## src/rtl/serial_adder_ctrl.sv

```systemverilog
// rtl/serial_adder_ctrl.sv - bit-serial adder, one full-adder cell reused LSB first
//
// Purpose : adds two WIDTH-bit operands plus a carry-in over WIDTH clock cycles
//           using a single 1-bit full-adder cell, with a start/busy/done handshake.
// Ports   : i_clk    - system clock, rising edge
//           i_rst_n  - asynchronous active-low reset
//           i_start  - begin one addition (honoured in IDLE only)
//           i_a/i_b  - operands, sampled on the accepting edge
//           i_cin    - initial carry-in, sampled on the accepting edge
//           i_sub    - (SERIAL_ADDER_SUB_EN only) 1 = compute a - b
//           o_busy   - high while bits are being processed
//           o_done   - one-cycle pulse, o_sum/o_cout valid
//           o_sum    - registered result, held until the next accepted start
//           o_cout   - registered final carry (with i_sub: 1 = no borrow)
// Options : define SERIAL_ADDER_SUB_EN to add the i_sub port and subtract mode.
module serial_adder_ctrl #(
    parameter int WIDTH = 8
) (
    input  logic             i_clk,
    input  logic             i_rst_n,
    input  logic             i_start,
    input  logic [WIDTH-1:0] i_a,
    input  logic [WIDTH-1:0] i_b,
    input  logic             i_cin,
`ifdef SERIAL_ADDER_SUB_EN
    input  logic             i_sub,
`endif
    output logic             o_busy,
    output logic             o_done,
    output logic [WIDTH-1:0] o_sum,
    output logic             o_cout
);

    localparam int            CW       = (WIDTH > 1) ? $clog2(WIDTH) : 1;
    localparam logic [CW-1:0] LAST_BIT = CW'(WIDTH - 1);

    localparam logic [1:0] S_IDLE = 2'd0;
    localparam logic [1:0] S_RUN  = 2'd1;
    localparam logic [1:0] S_DONE = 2'd2;

    logic [1:0]       r_state;
    logic [WIDTH-1:0] r_a;
    logic [WIDTH-1:0] r_b;
    logic             r_carry;
    logic [CW-1:0]    r_cnt;
    // Partial result: only bits 0..WIDTH-2 are ever parked here; the final
    // bit comes straight from the adder cell on the last RUN edge.
    logic [WIDTH-1:1] r_res;
    logic [WIDTH-1:0] r_sum;
    logic             r_cout;
    logic             r_done;

    logic [WIDTH-1:0] w_b_load;
    logic             w_c_load;
    logic             w_axb;
    logic             w_s;
    logic             w_c;

`ifdef SERIAL_ADDER_SUB_EN
    // Two's-complement subtract: a + ~b + 1.
    assign w_b_load = i_sub ? ~i_b : i_b;
    assign w_c_load = i_sub ? 1'b1 : i_cin;
`else
    assign w_b_load = i_b;
    assign w_c_load = i_cin;
`endif

    // The single full-adder cell.
    assign w_axb = r_a[0] ^ r_b[0];
    assign w_s   = w_axb ^ r_carry;
    assign w_c   = (r_a[0] & r_b[0]) | (w_axb & r_carry);

    always_ff @(posedge i_clk or negedge i_rst_n) begin
        if (!i_rst_n) begin
            r_state <= S_IDLE;
            r_a     <= '0;
            r_b     <= '0;
            r_carry <= 1'b0;
            r_cnt   <= '0;
            r_res   <= '0;
            r_sum   <= '0;
            r_cout  <= 1'b0;
            r_done  <= 1'b0;
        end else begin
            case (r_state)
                S_IDLE: begin
                    if (i_start) begin
                        r_a     <= i_a;
                        r_b     <= w_b_load;
                        r_carry <= w_c_load;
                        r_cnt   <= '0;
                        r_state <= S_RUN;
                    end
                end
                S_RUN: begin
                    r_a     <= {1'b0, r_a[WIDTH-1:1]};
                    r_b     <= {1'b0, r_b[WIDTH-1:1]};
                    r_carry <= w_c;
                    r_res[WIDTH-1] <= w_s;
                    for (int i = 1; i < WIDTH - 1; i++) begin
                        r_res[i] <= r_res[i+1];
                    end
                    if (r_cnt == LAST_BIT) begin
                        // Publish the whole result at once so partial sums
                        // never appear on the outputs.
                        r_sum   <= {w_s, r_res};
                        r_cout  <= w_c;
                        r_done  <= 1'b1;
                        r_state <= S_DONE;
                    end else begin
                        r_cnt <= r_cnt + 1'b1;
                    end
                end
                S_DONE: begin
                    r_done  <= 1'b0;
                    r_state <= S_IDLE;
                end
                default: begin
                    r_done  <= 1'b0;
                    r_state <= S_IDLE;
                end
            endcase
        end
    end

    assign o_busy = (r_state == S_RUN);
    assign o_done = r_done;
    assign o_sum  = r_sum;
    assign o_cout = r_cout;

endmodule

```

## config.mk

```make
export PLATFORM = ihp-sg13g2
export DESIGN_NAME = serial_adder_ctrl
export DESIGN_NICKNAME = d
export VERILOG_FILES = /design/src/rtl/serial_adder_ctrl.sv
export SDC_FILE = /design/constraint.sdc
export NUM_CORES = 1
export LEC_CHECK = 0
export BUFFER_PORTS_ARGS = -buffer_cell sg13g2_buf_4
export CAP_MARGIN = 10
export CORE_MARGIN = 20
export CORE_UTILIZATION = 50
export CTS_CLUSTER_DIAMETER = 50
export DETAILED_ROUTE_END_ITERATION = 10
export PLACE_DENSITY_LB_ADDON = 0.25
export SYNTH_ARGS = -nofsm -noshare
export SYNTH_HDL_FRONTEND = slang
export SYNTH_SLANG_ARGS = --single-unit
```

## constraint.sdc

```tcl
create_clock -name i_clk -period 1.6 [get_ports i_clk]
set_input_delay 0.24 -clock i_clk [delete_from_list [all_inputs] [get_ports i_clk]]
set_output_delay 0.24 -clock i_clk [all_outputs]
set_load 0.01 [all_outputs]
```

# [Word level (Yosys, flattened, before mapping)]
# Index checks and enable logic that the tools add are counted.
[word_totals] register_bits=39 input_bits=20 out_inout_bits=11 word_cells=42
[op_classes] add_sub_neg=1 n_eq_ne=5 n_mux=14 bitwise=6 reduce_logical=7
[op_table] op="8-bit case mux with 2 select lines" n=2
[op_table] op="8-bit two-way mux" n=2
[op_table] op="2-bit AND reduction" n=4
[op_table] op="3-bit two-way mux" n=2
[op_table] op="3-bit case mux with 2 select lines" n=1
[op_table] op="2-bit two-way mux" n=2
[op_table] op="2-bit != test (second input constant)" n=2
[op_table] op="1-bit case mux with 2 select lines" n=2
[op_table] op="2-bit case mux with 2 select lines" n=1
[op_table] op="3-bit by 1-bit adder with 3-bit output (second input constant)" n=1
[op_table] op="3-bit equality test (second input constant)" n=1
[op_table] op="3-bit AND reduction" n=1
[op_table] op="1-bit bitwise AND" n=2
[op_table] op="2-bit by 1-bit equality test with 1-bit output (second input constant)" n=1
[op_table] op="2-bit zero test" n=1
[op_table] op="1-bit two-way mux" n=2
[op_table] op="2-bit by 1-bit != test with 1-bit output (second input constant)" n=1
[op_table] op="2-bit nonzero test" n=1
[op_table] op="1-bit XOR" n=2
[op_table] op="1-bit NOT" n=1
[op_table] op="1-bit bitwise OR" n=1

# [Depth between registers and ports, before layout]
# Gate-level depths: netlist of run 1.
[logic_depth] ltp_word=4 mapped_depth=7 ltp_nobuf=5

# [Worst setup path after synthesis of run 1]
# Ideal clock, no wire load.
[synth_timing] path_type="reg-to-reg" start="register r_state[1]" end="register r_sum[7], in the netlist o_sum[7]" setup_time_ps=122 arrival_time_ps=835 required_ps=1478 setup_slack_ps=643 stages_incl_launch_ff=8 path_buffers=2 cell_sequence="dfrbpq_1 > nand2b_1 > buf_4 > inv_4 > nand4_1 > buf_4 > inv_4 > mux2_1"
[synth_via] elab_chain_cells=2
[synth_rtl] item="start: declaration" line="41" source="logic [1:0] r_state;"
[synth_rtl] item="start signal: assignment" line="75" source="r_state <= S_IDLE;"
[synth_rtl] item="start signal: assignment" line="92" source="r_state <= S_RUN;"
[synth_rtl] item="start signal: assignment" line="109" source="r_state <= S_DONE;"
[synth_rtl] item="2-bit by 1-bit equality test with 1-bit output"
[synth_rtl] item="via o_busy" line="28" source="output logic o_busy,"
[synth_rtl] item="2-bit AND reduction (no source line)"
[synth_rtl] item="end signal: assignment" line="106" source="r_sum <= {w_s, r_res};"
[synth_rtl] item="end: declaration" line="49" source="logic [WIDTH-1:0] r_sum;"
# The timed path passes the listed nets, and every way through them passes these cells.
# A chain may end at the register's enable or synchronous reset.

# [Worst setup path after layout of run 1]
[layout_timing] start="register r_state[1]" end="register r_sum[2], in the netlist o_sum[2]"
[layout_via] elab_chain_cells=2
[layout_rtl] item="2-bit by 1-bit equality test with 1-bit output" line="85" source="case (r_state)"
[layout_rtl] item="2-bit AND reduction (no source line)"
# No other way between the ends.

==> key figures, run 1 <==
Run status
  • Status: completed

STA
  • WHS: about 0.24 ns
  • Fin. Hold Viols: 0
  • Pins over their fanout limit: 0
  • Tcrit/Tclk final: approximately 77%
  • Worst-Margin Slew: around 0.24 ns
  • RSZ-0062 raised after global routing: false
  • Setup Viol. Count Final: 0
  • Final Max Slew Viols: 0
  • Clock skew: 0.00360 ns
  • Final min period: ~1.2 ns
  • Slew headroom: about 90%
  • Setup WS post-layout: 0.363 ns
  • Setup_tns: 0 ns
  • Max Freq: between 800 and 900 MHz

Clock tree
  • Clock latency on the worst-skew pair: 0.22 ns
  • H-tree depth: 3
  • Post-CTS Resized: 0
  • Post-CTS setup buffer count: 0
  • CTS tree: done
  • Clock Sinks: 39
  • Inserted Clock Buffers: 9
  • Deepest clock path buffer count: 2
  • Hold_buf cts: 0
  • CTS root buf: buf_4
  • Reg clk slew, reported paths: 0.04 ns

Logic synthesis
  • Top cells by area, synth: dfrbpq_1, mux2_1, a21oi_1
  • Top-area cell type share of the netlist area: 61.3%
  • Post-Synthesis Cells: approximately 120
  • Dominant cell type by area after synthesis: dfrbpq_1
  • Synth warn: 1
  • Number of synthesized register bits: 39
  • Commonest cells in the synthesized netlist: mux2_1, dfrbpq_1, a21oi_1
  • Ys flop type: dfrbpq_1
  • Mapped Avg Cell Area: 25.2 sq um
  • Most instantiated library cell after synthesis: mux2_1
  • Sequential-to-total area share from yosys stat: a little over 60%
  • Yosys cell types: 17
  • Cell Area, Synth: 3120 sq um
  • Synth Net Count: around 140

Pwr
  • Leakage dissipation: 168 nW
  • Switching pwr: between 0.8 and 0.9 mW
  • Logic pwr share: roughly 30%
  • Flop pwr share: 58.5%
  • Peak supply drop: ~5.3 mV
  • Power density over the cells: 1000 nW/um^2
  • Net Sw Frac: between 20 and 25%
  • Internal power: about 2.9 mW
  • Power consumption: roughly 3.7 mW
  • Clock network fraction of design power: between 10% and 20%

Final layout
  • Reg area: 1910 sq um
  • Core Util, Final: between 60 and 70%
  • Fraction of layout cells with a size suffix above 1: roughly a quarter
  • Final Non-Filler Cells: 170
  • Syn-to-layout area delta: 19.0%
  • Final #Nets: 191
  • Layout fillers: between 200 and 300
  • Post-Layout Inst Area: roughly 3700 sq um
  • Antenna cells: 0
  • Area of the multi-input gates: ~1100 sq um

Placement
  • GPL Wtd Cong: 0.480
  • Placed insts: 160
  • Port Buf Inserts: 30
  • Pre-CTS WS: between 0.3 and 0.4 ns
  • Dpl hpwl: between 3000 and 4000 microns
  • Dpl cell area: about 3600 sq um

Setup path
  • Crit path DAT: 1.33 ns
  • Worst Setup Start Kind: register
  • CP required: approximately 1.7 ns
  • Critical path class: register to register
  • Reg-to-reg setup timing slack: roughly 0.36 ns
  • Reg2Reg Depth: 5
  • Crit end category: register
  • Largest fanout on the critical path: 7

Route
  • ANT nets after route: 0
  • Initial DRC count: 33
  • DRC: 0
  • Wire per inst: around 29 microns
  • Detailed-router iteration count before antenna repair: 2
  • Avg Vias per Cell: 6.08
  • Post-Route WL: approximately 4900 microns
  • Via Count: about 1000

GRT
  • Initial antenna violation count: 0
  • Number of global-route vias before repair: 1179
  • First-pass GRT wire length: 7690 microns
  • Total gr overflow: 0
  • Largest net degree at the start of global routing: 9
  • Gr usage total: under 10%

Floorplan
  • I/O pins: 31
  • Core Box Area: about 6000 sq um
  • Row cnt: 20
  • Die span in x: 119 microns
  • Die Height: about 120 microns
  • # Taps: 0
  • Initial Util: between 50% and 60%
  • DIE AREA: between 10000 and 15000 sq um

Worst hold path
  • Worst hold path type: input port to asynchronous set/reset pin

Job
  • Maxcap violations: 0
path summary, 6_finish.rpt:
kind	start	to
max	r_state[1]$_DFFE_PN0P_	o_sum[2]$_DFFE_PN0P_
min	i_rst_n	o_done$_DFFE_PN0P_
max reg2reg	r_state[1]$_DFFE_PN0P_	o_sum[2]$_DFFE_PN0P_
min reg2reg	o_done$_DFFE_PN0P_	o_done$_DFFE_PN0P_
max in group asynchronous	i_rst_n	o_sum[3]$_DFFE_PN0P_
min in group i_clk	i_b[7]	r_b[7]$_DFFE_PN0P_
layout make-up:
type                       count  area share (%)
clock buffer                   9            3.52
clock inverter                 1           0.147
inverter                       6            1.17
multi-input combinational     73            29.5
sequential                    39            51.5
timing repair buffer          42            14.2
state kept, by name, indices dropped and copies added, names as in the netlist:
signal   count
r_cnt        3
o_cout       1
r_res        7
r_state      2
r_carry      1
r_a          8
o_sum        8
r_b          8
o_done       1
critical path, cell delays in order (launching register included):
cell      delay, ns
dfrbpq_1       0.23
nand2b_1       0.22
inv_4          0.07
nand4_1        0.24
buf_2          0.20
mux2_1         0.16
cells by family (layout without fill, tap and decap cells):
| family | Yosys count | count (layout) | synth area share (%) |
|---|---|---|---|
| muxes | 46 | 46 | 26.8 |
| DFF | 39 | 39 | 61.3 |
| AOI/OAI and AO/OA | 13 | 13 | 4.13 |
| and+or+nand+nor | 12 | 12 | 3.26 |
| buffers and inverters | 12 | 58 | 3.67 |
| xor gates and xnor gates | 2 | 2 | 0.931 |
power groups by stage:
| stage | registers, mW | logic [mW] | clock network (mW) |
|---|---|---|---|
| floorplan | 2.15 | 0.824 | 0 |
| global placement | 2.18 | 1.12 | 0 |
| detailed placement | 2.20 | 1.15 | 0 |
| CTS | 2.18 | 1.15 | 0.425 |
| global route | 2.22 | 1.22 | 0.457 |
| finish | 2.17 | 1.13 | 0.412 |
layer usage:
metal	global-route usage (%)	vias up	wire, microns
Metal4	0	0	40
Metal5	0	-	0
Metal1	-	566	-
Metal3	8.33	9	2200
Metal2	12.9	459	2650
cells in the final DEF, fill, tap and decap left out, types with 3 or more instances in the layout:
cell      Yosys  final
a21oi_1       7      7
inv_1         4      5
buf_4         3     39
nand2_1       3      3
buf_2         3      3
mux2_1       46     46
dfrbpq_1     39     39
a22oi_1       3      3
buf_1         0      9
nor2_1        3      3
Power figures use the tool's default switching activity.
==> inputs of run 2 (changes only) <==
==> constraint.sdc (replaced) <==
create_clock -name i_clk -period 1.3 [get_ports i_clk]
set_input_delay 0.195 -clock i_clk [delete_from_list [all_inputs] [get_ports i_clk]]
set_output_delay 0.195 -clock i_clk [all_outputs]
set_load 0.01 [all_outputs]
==> key figures, run 2 (same netlist as run 1, synthesis figures left out) <==
GRT
  • Gr usage total: roughly 5.3%
  • First-pass GRT wire length: just under 8000 microns
  • Number of global-route vias before repair: around 1200
  • Initial antenna violation count: 0
  • Total gr overflow: 0
  • Largest net degree at the start of global routing: 9

Setup path
  • Largest fanout on the critical path: 8
  • Reg2Reg Depth: 4
  • CP required: approximately 1.4 ns
  • Crit end category: register
  • Reg-to-reg setup timing slack: about 0.24 ns
  • Crit Reg-Reg Startpoint: r_state[1]$_DFFE_PN0P_
  • Crit path DAT: 1.17 ns
  • Worst Setup Start Kind: register
  • Critical path class: register to register
  • Reg2reg end: r_b[0]$_DFFE_PN0P_

STA
  • Pins over their fanout limit: 0
  • Setup Viol. Count Final: 0
  • Slew headroom: about 89%
  • Max Freq: 940 MHz
  • Fin. Hold Viols: 0
  • Tcrit/Tclk final: approximately four fifths
  • Setup_tns: 0 ns
  • Final min period: ~1.1 ns
  • WHS: ~0.18 ns
  • Worst-Margin Slew: approximately 0.26 ns
  • Final Max Slew Viols: 0
  • RSZ-0062 raised after global routing: false
  • Clock skew: roughly 0.0043 ns

Floorplan
  • I/O pins: 31
  • Die span in x: between 100 and 150 microns
  • Row cnt: 20
  • # Taps: 0
  • Initial Util: between 50% and 60%
  • Die Height: between 100 and 150 microns
  • Core Box Area: 5950 sq um
  • DIE AREA: between 10000 and 15000 sq um

Clock tree
  • Post-CTS setup buffer count: 0
  • H-tree depth: 3
  • CTS tree: done
  • Clock latency on the worst-skew pair: roughly 0.22 ns
  • Post-CTS Resized: 0
  • CTS root buf: buf_4
  • Deepest clock path buffer count: 2
  • Reg clk slew, reported paths: ~0.04 ns
  • Hold_buf cts: 0
  • Inserted Clock Buffers: 9
  • Clock Sinks: 39

Final layout
  • Final #Nets: 195
  • Antenna cells: 0
  • Most frequent cells in the layout: mux2_1, buf_4, dfrbpq_1, buf_1, a21oi_1
  • Area of the multi-input gates: roughly 1100 sq um
  • Syn-to-layout area delta: 19.8%
  • Reg area: between 1500 and 2000 sq um
  • Final Non-Filler Cells: approximately 170
  • Fraction of layout cells with a size suffix above 1: a little under a quarter
  • Commonest non-fill, non-tap cell in the layout: mux2_1
  • Layout fillers: ~280

Route
  • ANT nets after route: 0
  • DRC: 0
  • Top routing layer used: Metal4
  • Post-Route WL: between 4000 and 5000 microns
  • Metal3 Routed Length: around 2200 microns
  • Wire per inst: about 28 microns
  • Avg Vias per Cell: around 6.1
  • Wire length on Metal2: 2690 microns
  • Detailed-router iteration count before antenna repair: 4
  • Metal4 Routed Length: approximately 42 microns
  • Initial DRC count: between 60 and 70
  • Via Count: 1070

Pwr
  • Switching pwr: 1.01 mW
  • Power density over the cells: approximately 1200 nW/um^2
  • Clock network fraction of design power: between 10% and 20%
  • Logic pwr share: just over 30%
  • Flop pwr share: about three fifths
  • Net Sw Frac: roughly 22%
  • Internal power: ~3.6 mW
  • Leakage dissipation: about 170 nW
  • Peak supply drop: 10.3 mV
  • Power consumption: ~4.6 mW

Placement
  • GPL Wtd Cong: slightly below 0.5
  • Dpl hpwl: a little under 4000 microns
  • Port Buf Inserts: 30
  • Placed insts: between 150 and 200

Job
  • Maxcap violations: 0

Run status
  • Status: completed

Worst hold path
  • Worst hold path type: input port to asynchronous set/reset pin
## run 2: layer usage
layer,vias to the layer above,global-route usage (%)
Metal1,573,-
Metal2,485,14.0
Metal3,12,7.98
Metal4,0,0
Metal5,-,0
## run 2: worst max path at each step
stage,start,to
floorplan,r_state[1]$_DFFE_PN0P_,o_sum[7]$_DFFE_PN0P_
global placement,r_state[1]$_DFFE_PN0P_,r_a[2]$_DFFE_PN0P_
detailed placement,r_state[1]$_DFFE_PN0P_,o_sum[1]$_DFFE_PN0P_
CTS,r_state[1]$_DFFE_PN0P_,o_sum[1]$_DFFE_PN0P_
global route,r_state[0]$_DFFE_PN0P_,o_sum[1]$_DFFE_PN0P_
finish,r_state[1]$_DFFE_PN0P_,r_b[0]$_DFFE_PN0P_
## run 2: through the flow
step | utilization (%) | cell area, sq um | worst slack (ns)
detailed placement | 60.5 | 3600 | 0.240
global placement | 60.5 | 3600 | 0.288
CTS | 62.8 | 3740 | 0.224
finish | 62.8 | 3740 | 0.236
global route | 62.8 | 3740 | 0.155
floorplan | - | 3120 | 0.343
## run 2: layout make-up
type / instances / area share [%]
inverters: 6 / 1.17
clock inverters: 1 / 0.146
flip-flops and latches: 39 / 51.1
multi-input cells: 73 / 29.3
repair buffers: 46 / 14.8
clock buffers: 9 / 3.50
## run 2: power by group through the flow
stage	Sequential, mW	Combinational [mW]	Clock (mW)
after floorplan	2.64	1.01	0
after global placement	2.68	1.39	0
after detailed placement	2.71	1.42	0
after CTS	2.69	1.43	0.517
after global routing	2.73	1.54	0.554
final	2.68	1.41	0.506
## run 2: worst max-delay path, stage by stage, from the launching register on
cell and delay, ns:
dfrbpq_1 0.24, nand2b_1 0.14, buf_1 0.16, buf_1 0.21, mux2_1 0.20
==> inputs of run 3 (changes only) <==
==> constraint.sdc (replaced) <==
create_clock -name i_clk -period 0.95 [get_ports i_clk]
set_input_delay 0.1425 -clock i_clk [delete_from_list [all_inputs] [get_ports i_clk]]
set_output_delay 0.1425 -clock i_clk [all_outputs]
set_load 0.01 [all_outputs]
==> key figures, run 3 (same netlist as run 1, synthesis figures left out) <==
STA
  • Fin. Hold Viols: 0
  • Clock skew: 0.00736 ns
  • Pins over their fanout limit: 0
  • RSZ-0062 raised after global routing: true
  • Final Max Slew Viols: 0
  • Max Freq: between 1000 and 1500 MHz
  • Slew headroom: between 90 and 100%
  • Setup Viol. Count Final: 0
  • Tcrit/Tclk final: 97.1%
  • Worst-Margin Slew: 0.210 ns
  • Setup_tns: 0 ns
  • Final min period: approximately 0.92 ns

Pwr
  • Peak supply drop: roughly 9.9 mV
  • Leakage dissipation: 157 nW
  • Power density over the cells: approximately 1700 nW/um^2

Route
  • Metal4 Routed Length: 89 microns
  • Post-Route WL: slightly above 5000 microns
  • Via Count: ~1100
  • DRC: 0
  • Wire length on Metal2: between 2000 and 3000 microns
  • ANT nets after route: 0
  • Metal3 Routed Length: between 2000 and 2500 microns
  • Wire per inst: 26.8 microns
  • Avg Vias per Cell: around 6
  • Initial DRC count: 44
  • Top routing layer used: Metal4
  • Detailed-router iteration count before antenna repair: 4

Setup path
  • Critical path class: register to register
  • Crit end category: register
  • Reg2Reg Depth: 6
  • Reg-to-reg setup timing slack: approximately 0.028 ns
  • Largest fanout on the critical path: 6
  • Critical Path Start: r_state[1]$_DFFE_PN0P_
  • CP required: around 1.1 ns
  • Crit path DAT: 1.03 ns
  • Crit Reg-Reg Startpoint: r_state[1]$_DFFE_PN0P_
  • Worst Setup Start Kind: register
  • Reg2reg end: o_cout$_DFFE_PN0P_
  • Crit path capture: o_cout$_DFFE_PN0P_

Clock tree
  • Reg clk slew, reported paths: ~0.040 ns
  • Clock latency on the worst-skew pair: roughly 0.23 ns
  • Deepest clock path buffer count: 2
  • H-tree depth: 3
  • Inserted Clock Buffers: 9
  • CTS root buf: buf_4
  • Clock Sinks: 39
  • CTS tree: done

Final layout
  • Reg area: 1910 sq um
  • Layout fillers: 288
  • Syn-to-layout area delta: 23.9%
  • Final #Nets: approximately 200
  • Commonest non-fill, non-tap cell in the layout: mux2_1
  • Most frequent cells in the layout: mux2_1, buf_4, dfrbpq_1, buf_1
  • Fraction of layout cells with a size suffix above 1: between 20% and 30%
  • Antenna cells: 0
  • Area of the multi-input gates: between 1000 and 1500 sq um
  • Final Non-Filler Cells: approximately 190

Placement
  • Port Buf Inserts: 30
  • Placed insts: around 170
  • Dpl hpwl: 3860 microns
  • GPL Wtd Cong: about 0.5

Worst hold path
  • Min-delay src: i_a[7]
  • Worst hold path type: input port to register

Floorplan
  • I/O pins: 31
  • Core Box Area: a little under 6000 sq um
  • Die span in x: 119 microns
  • Row cnt: 20
  • Die Height: 119 microns
  • Initial Util: between 50% and 60%
  • DIE AREA: about 14000 sq um
  • # Taps: 0

GRT
  • Number of global-route vias before repair: about 1200
  • First-pass GRT wire length: about 8000 microns
  • Gr usage total: about 5.3%
  • Initial antenna violation count: 0
  • Largest net degree at the start of global routing: 9
  • Total gr overflow: 0

Job
  • Maxcap violations: 0

Run status
  • Status: completed
## run 3: cell types whose count changed in the layout (fill, tap and decap cells not counted), sizes merged
cell  before  now
buf       55   69
## run 3: routing by layer
layer	up-vias	track usage, %
Metal5	-	0
Metal2	507	13.5
Metal1	591	-
Metal4	0	0
Metal3	18	8.48
## run 3: where the power goes
group          switching, mW  total (mW)  internal (mW)
clock                  0.384       0.805          0.421
sequential             0.323        3.65           3.33
combinational          0.735        2.04           1.31
total                   1.44        6.50           5.06
## run 3: repair_timing
action,CTS,global route
hold endpoints to repair,0,0
hold buffers,0,0
setup buffers,0,3
resized for setup,3,3
endpoints found under the setup margin,7,23
## run 3: worst min path at each step
stage                         end  slack [ns]  cells past startpoint
6_report       r_a[7]$_DFFE_PN0P_        0.15                      3
5_1_grt        r_a[7]$_DFFE_PN0P_        0.13                      3
4_1_cts        r_a[7]$_DFFE_PN0P_        0.14                      3
3_5_place_dp   o_done$_DFFE_PN0P_        0.29                      2
3_3_place_gp   o_done$_DFFE_PN0P_        0.28                      2
2_1_floorplan  o_cout$_DFFE_PN0P_        0.24                      0
## run 3: metrics by stage
step                util, %  cell area (sq um)  setup slack, ns  total power, mW  hold slack [ns]
floorplan                 -               3130           0.0194             5.04            0.240
global placement       61.3               3650           0.0342             5.61            0.284
detailed placement     61.3               3650         -0.00460             5.68            0.287
CTS                    64.4               3830          0.00478             6.52            0.143
global route           64.9               3860          -0.0461             6.82            0.132
finish                 64.9               3860           0.0278             6.50            0.151
## run 3: final cells by class
| class | instances | area share, % |
|---|---|---|
| Clock buffer | 15 | 4.51 |
| Multi-Input combinational cell | 73 | 28.5 |
| Inverter | 6 | 1.13 |
| Timing Repair Buffer | 54 | 16.3 |
| Sequential cell | 39 | 49.5 |
| Clock inverter | 1 | 0.141 |
## run 3: worst max-delay path, cell delays in order (launching register included)
cell and delay [ns]:
dfrbpq_2 0.20, nand2b_2 0.13, inv_4 0.03, nand4_1 0.14, buf_2 0.13, inv_4 0.03, mux2_1 0.15
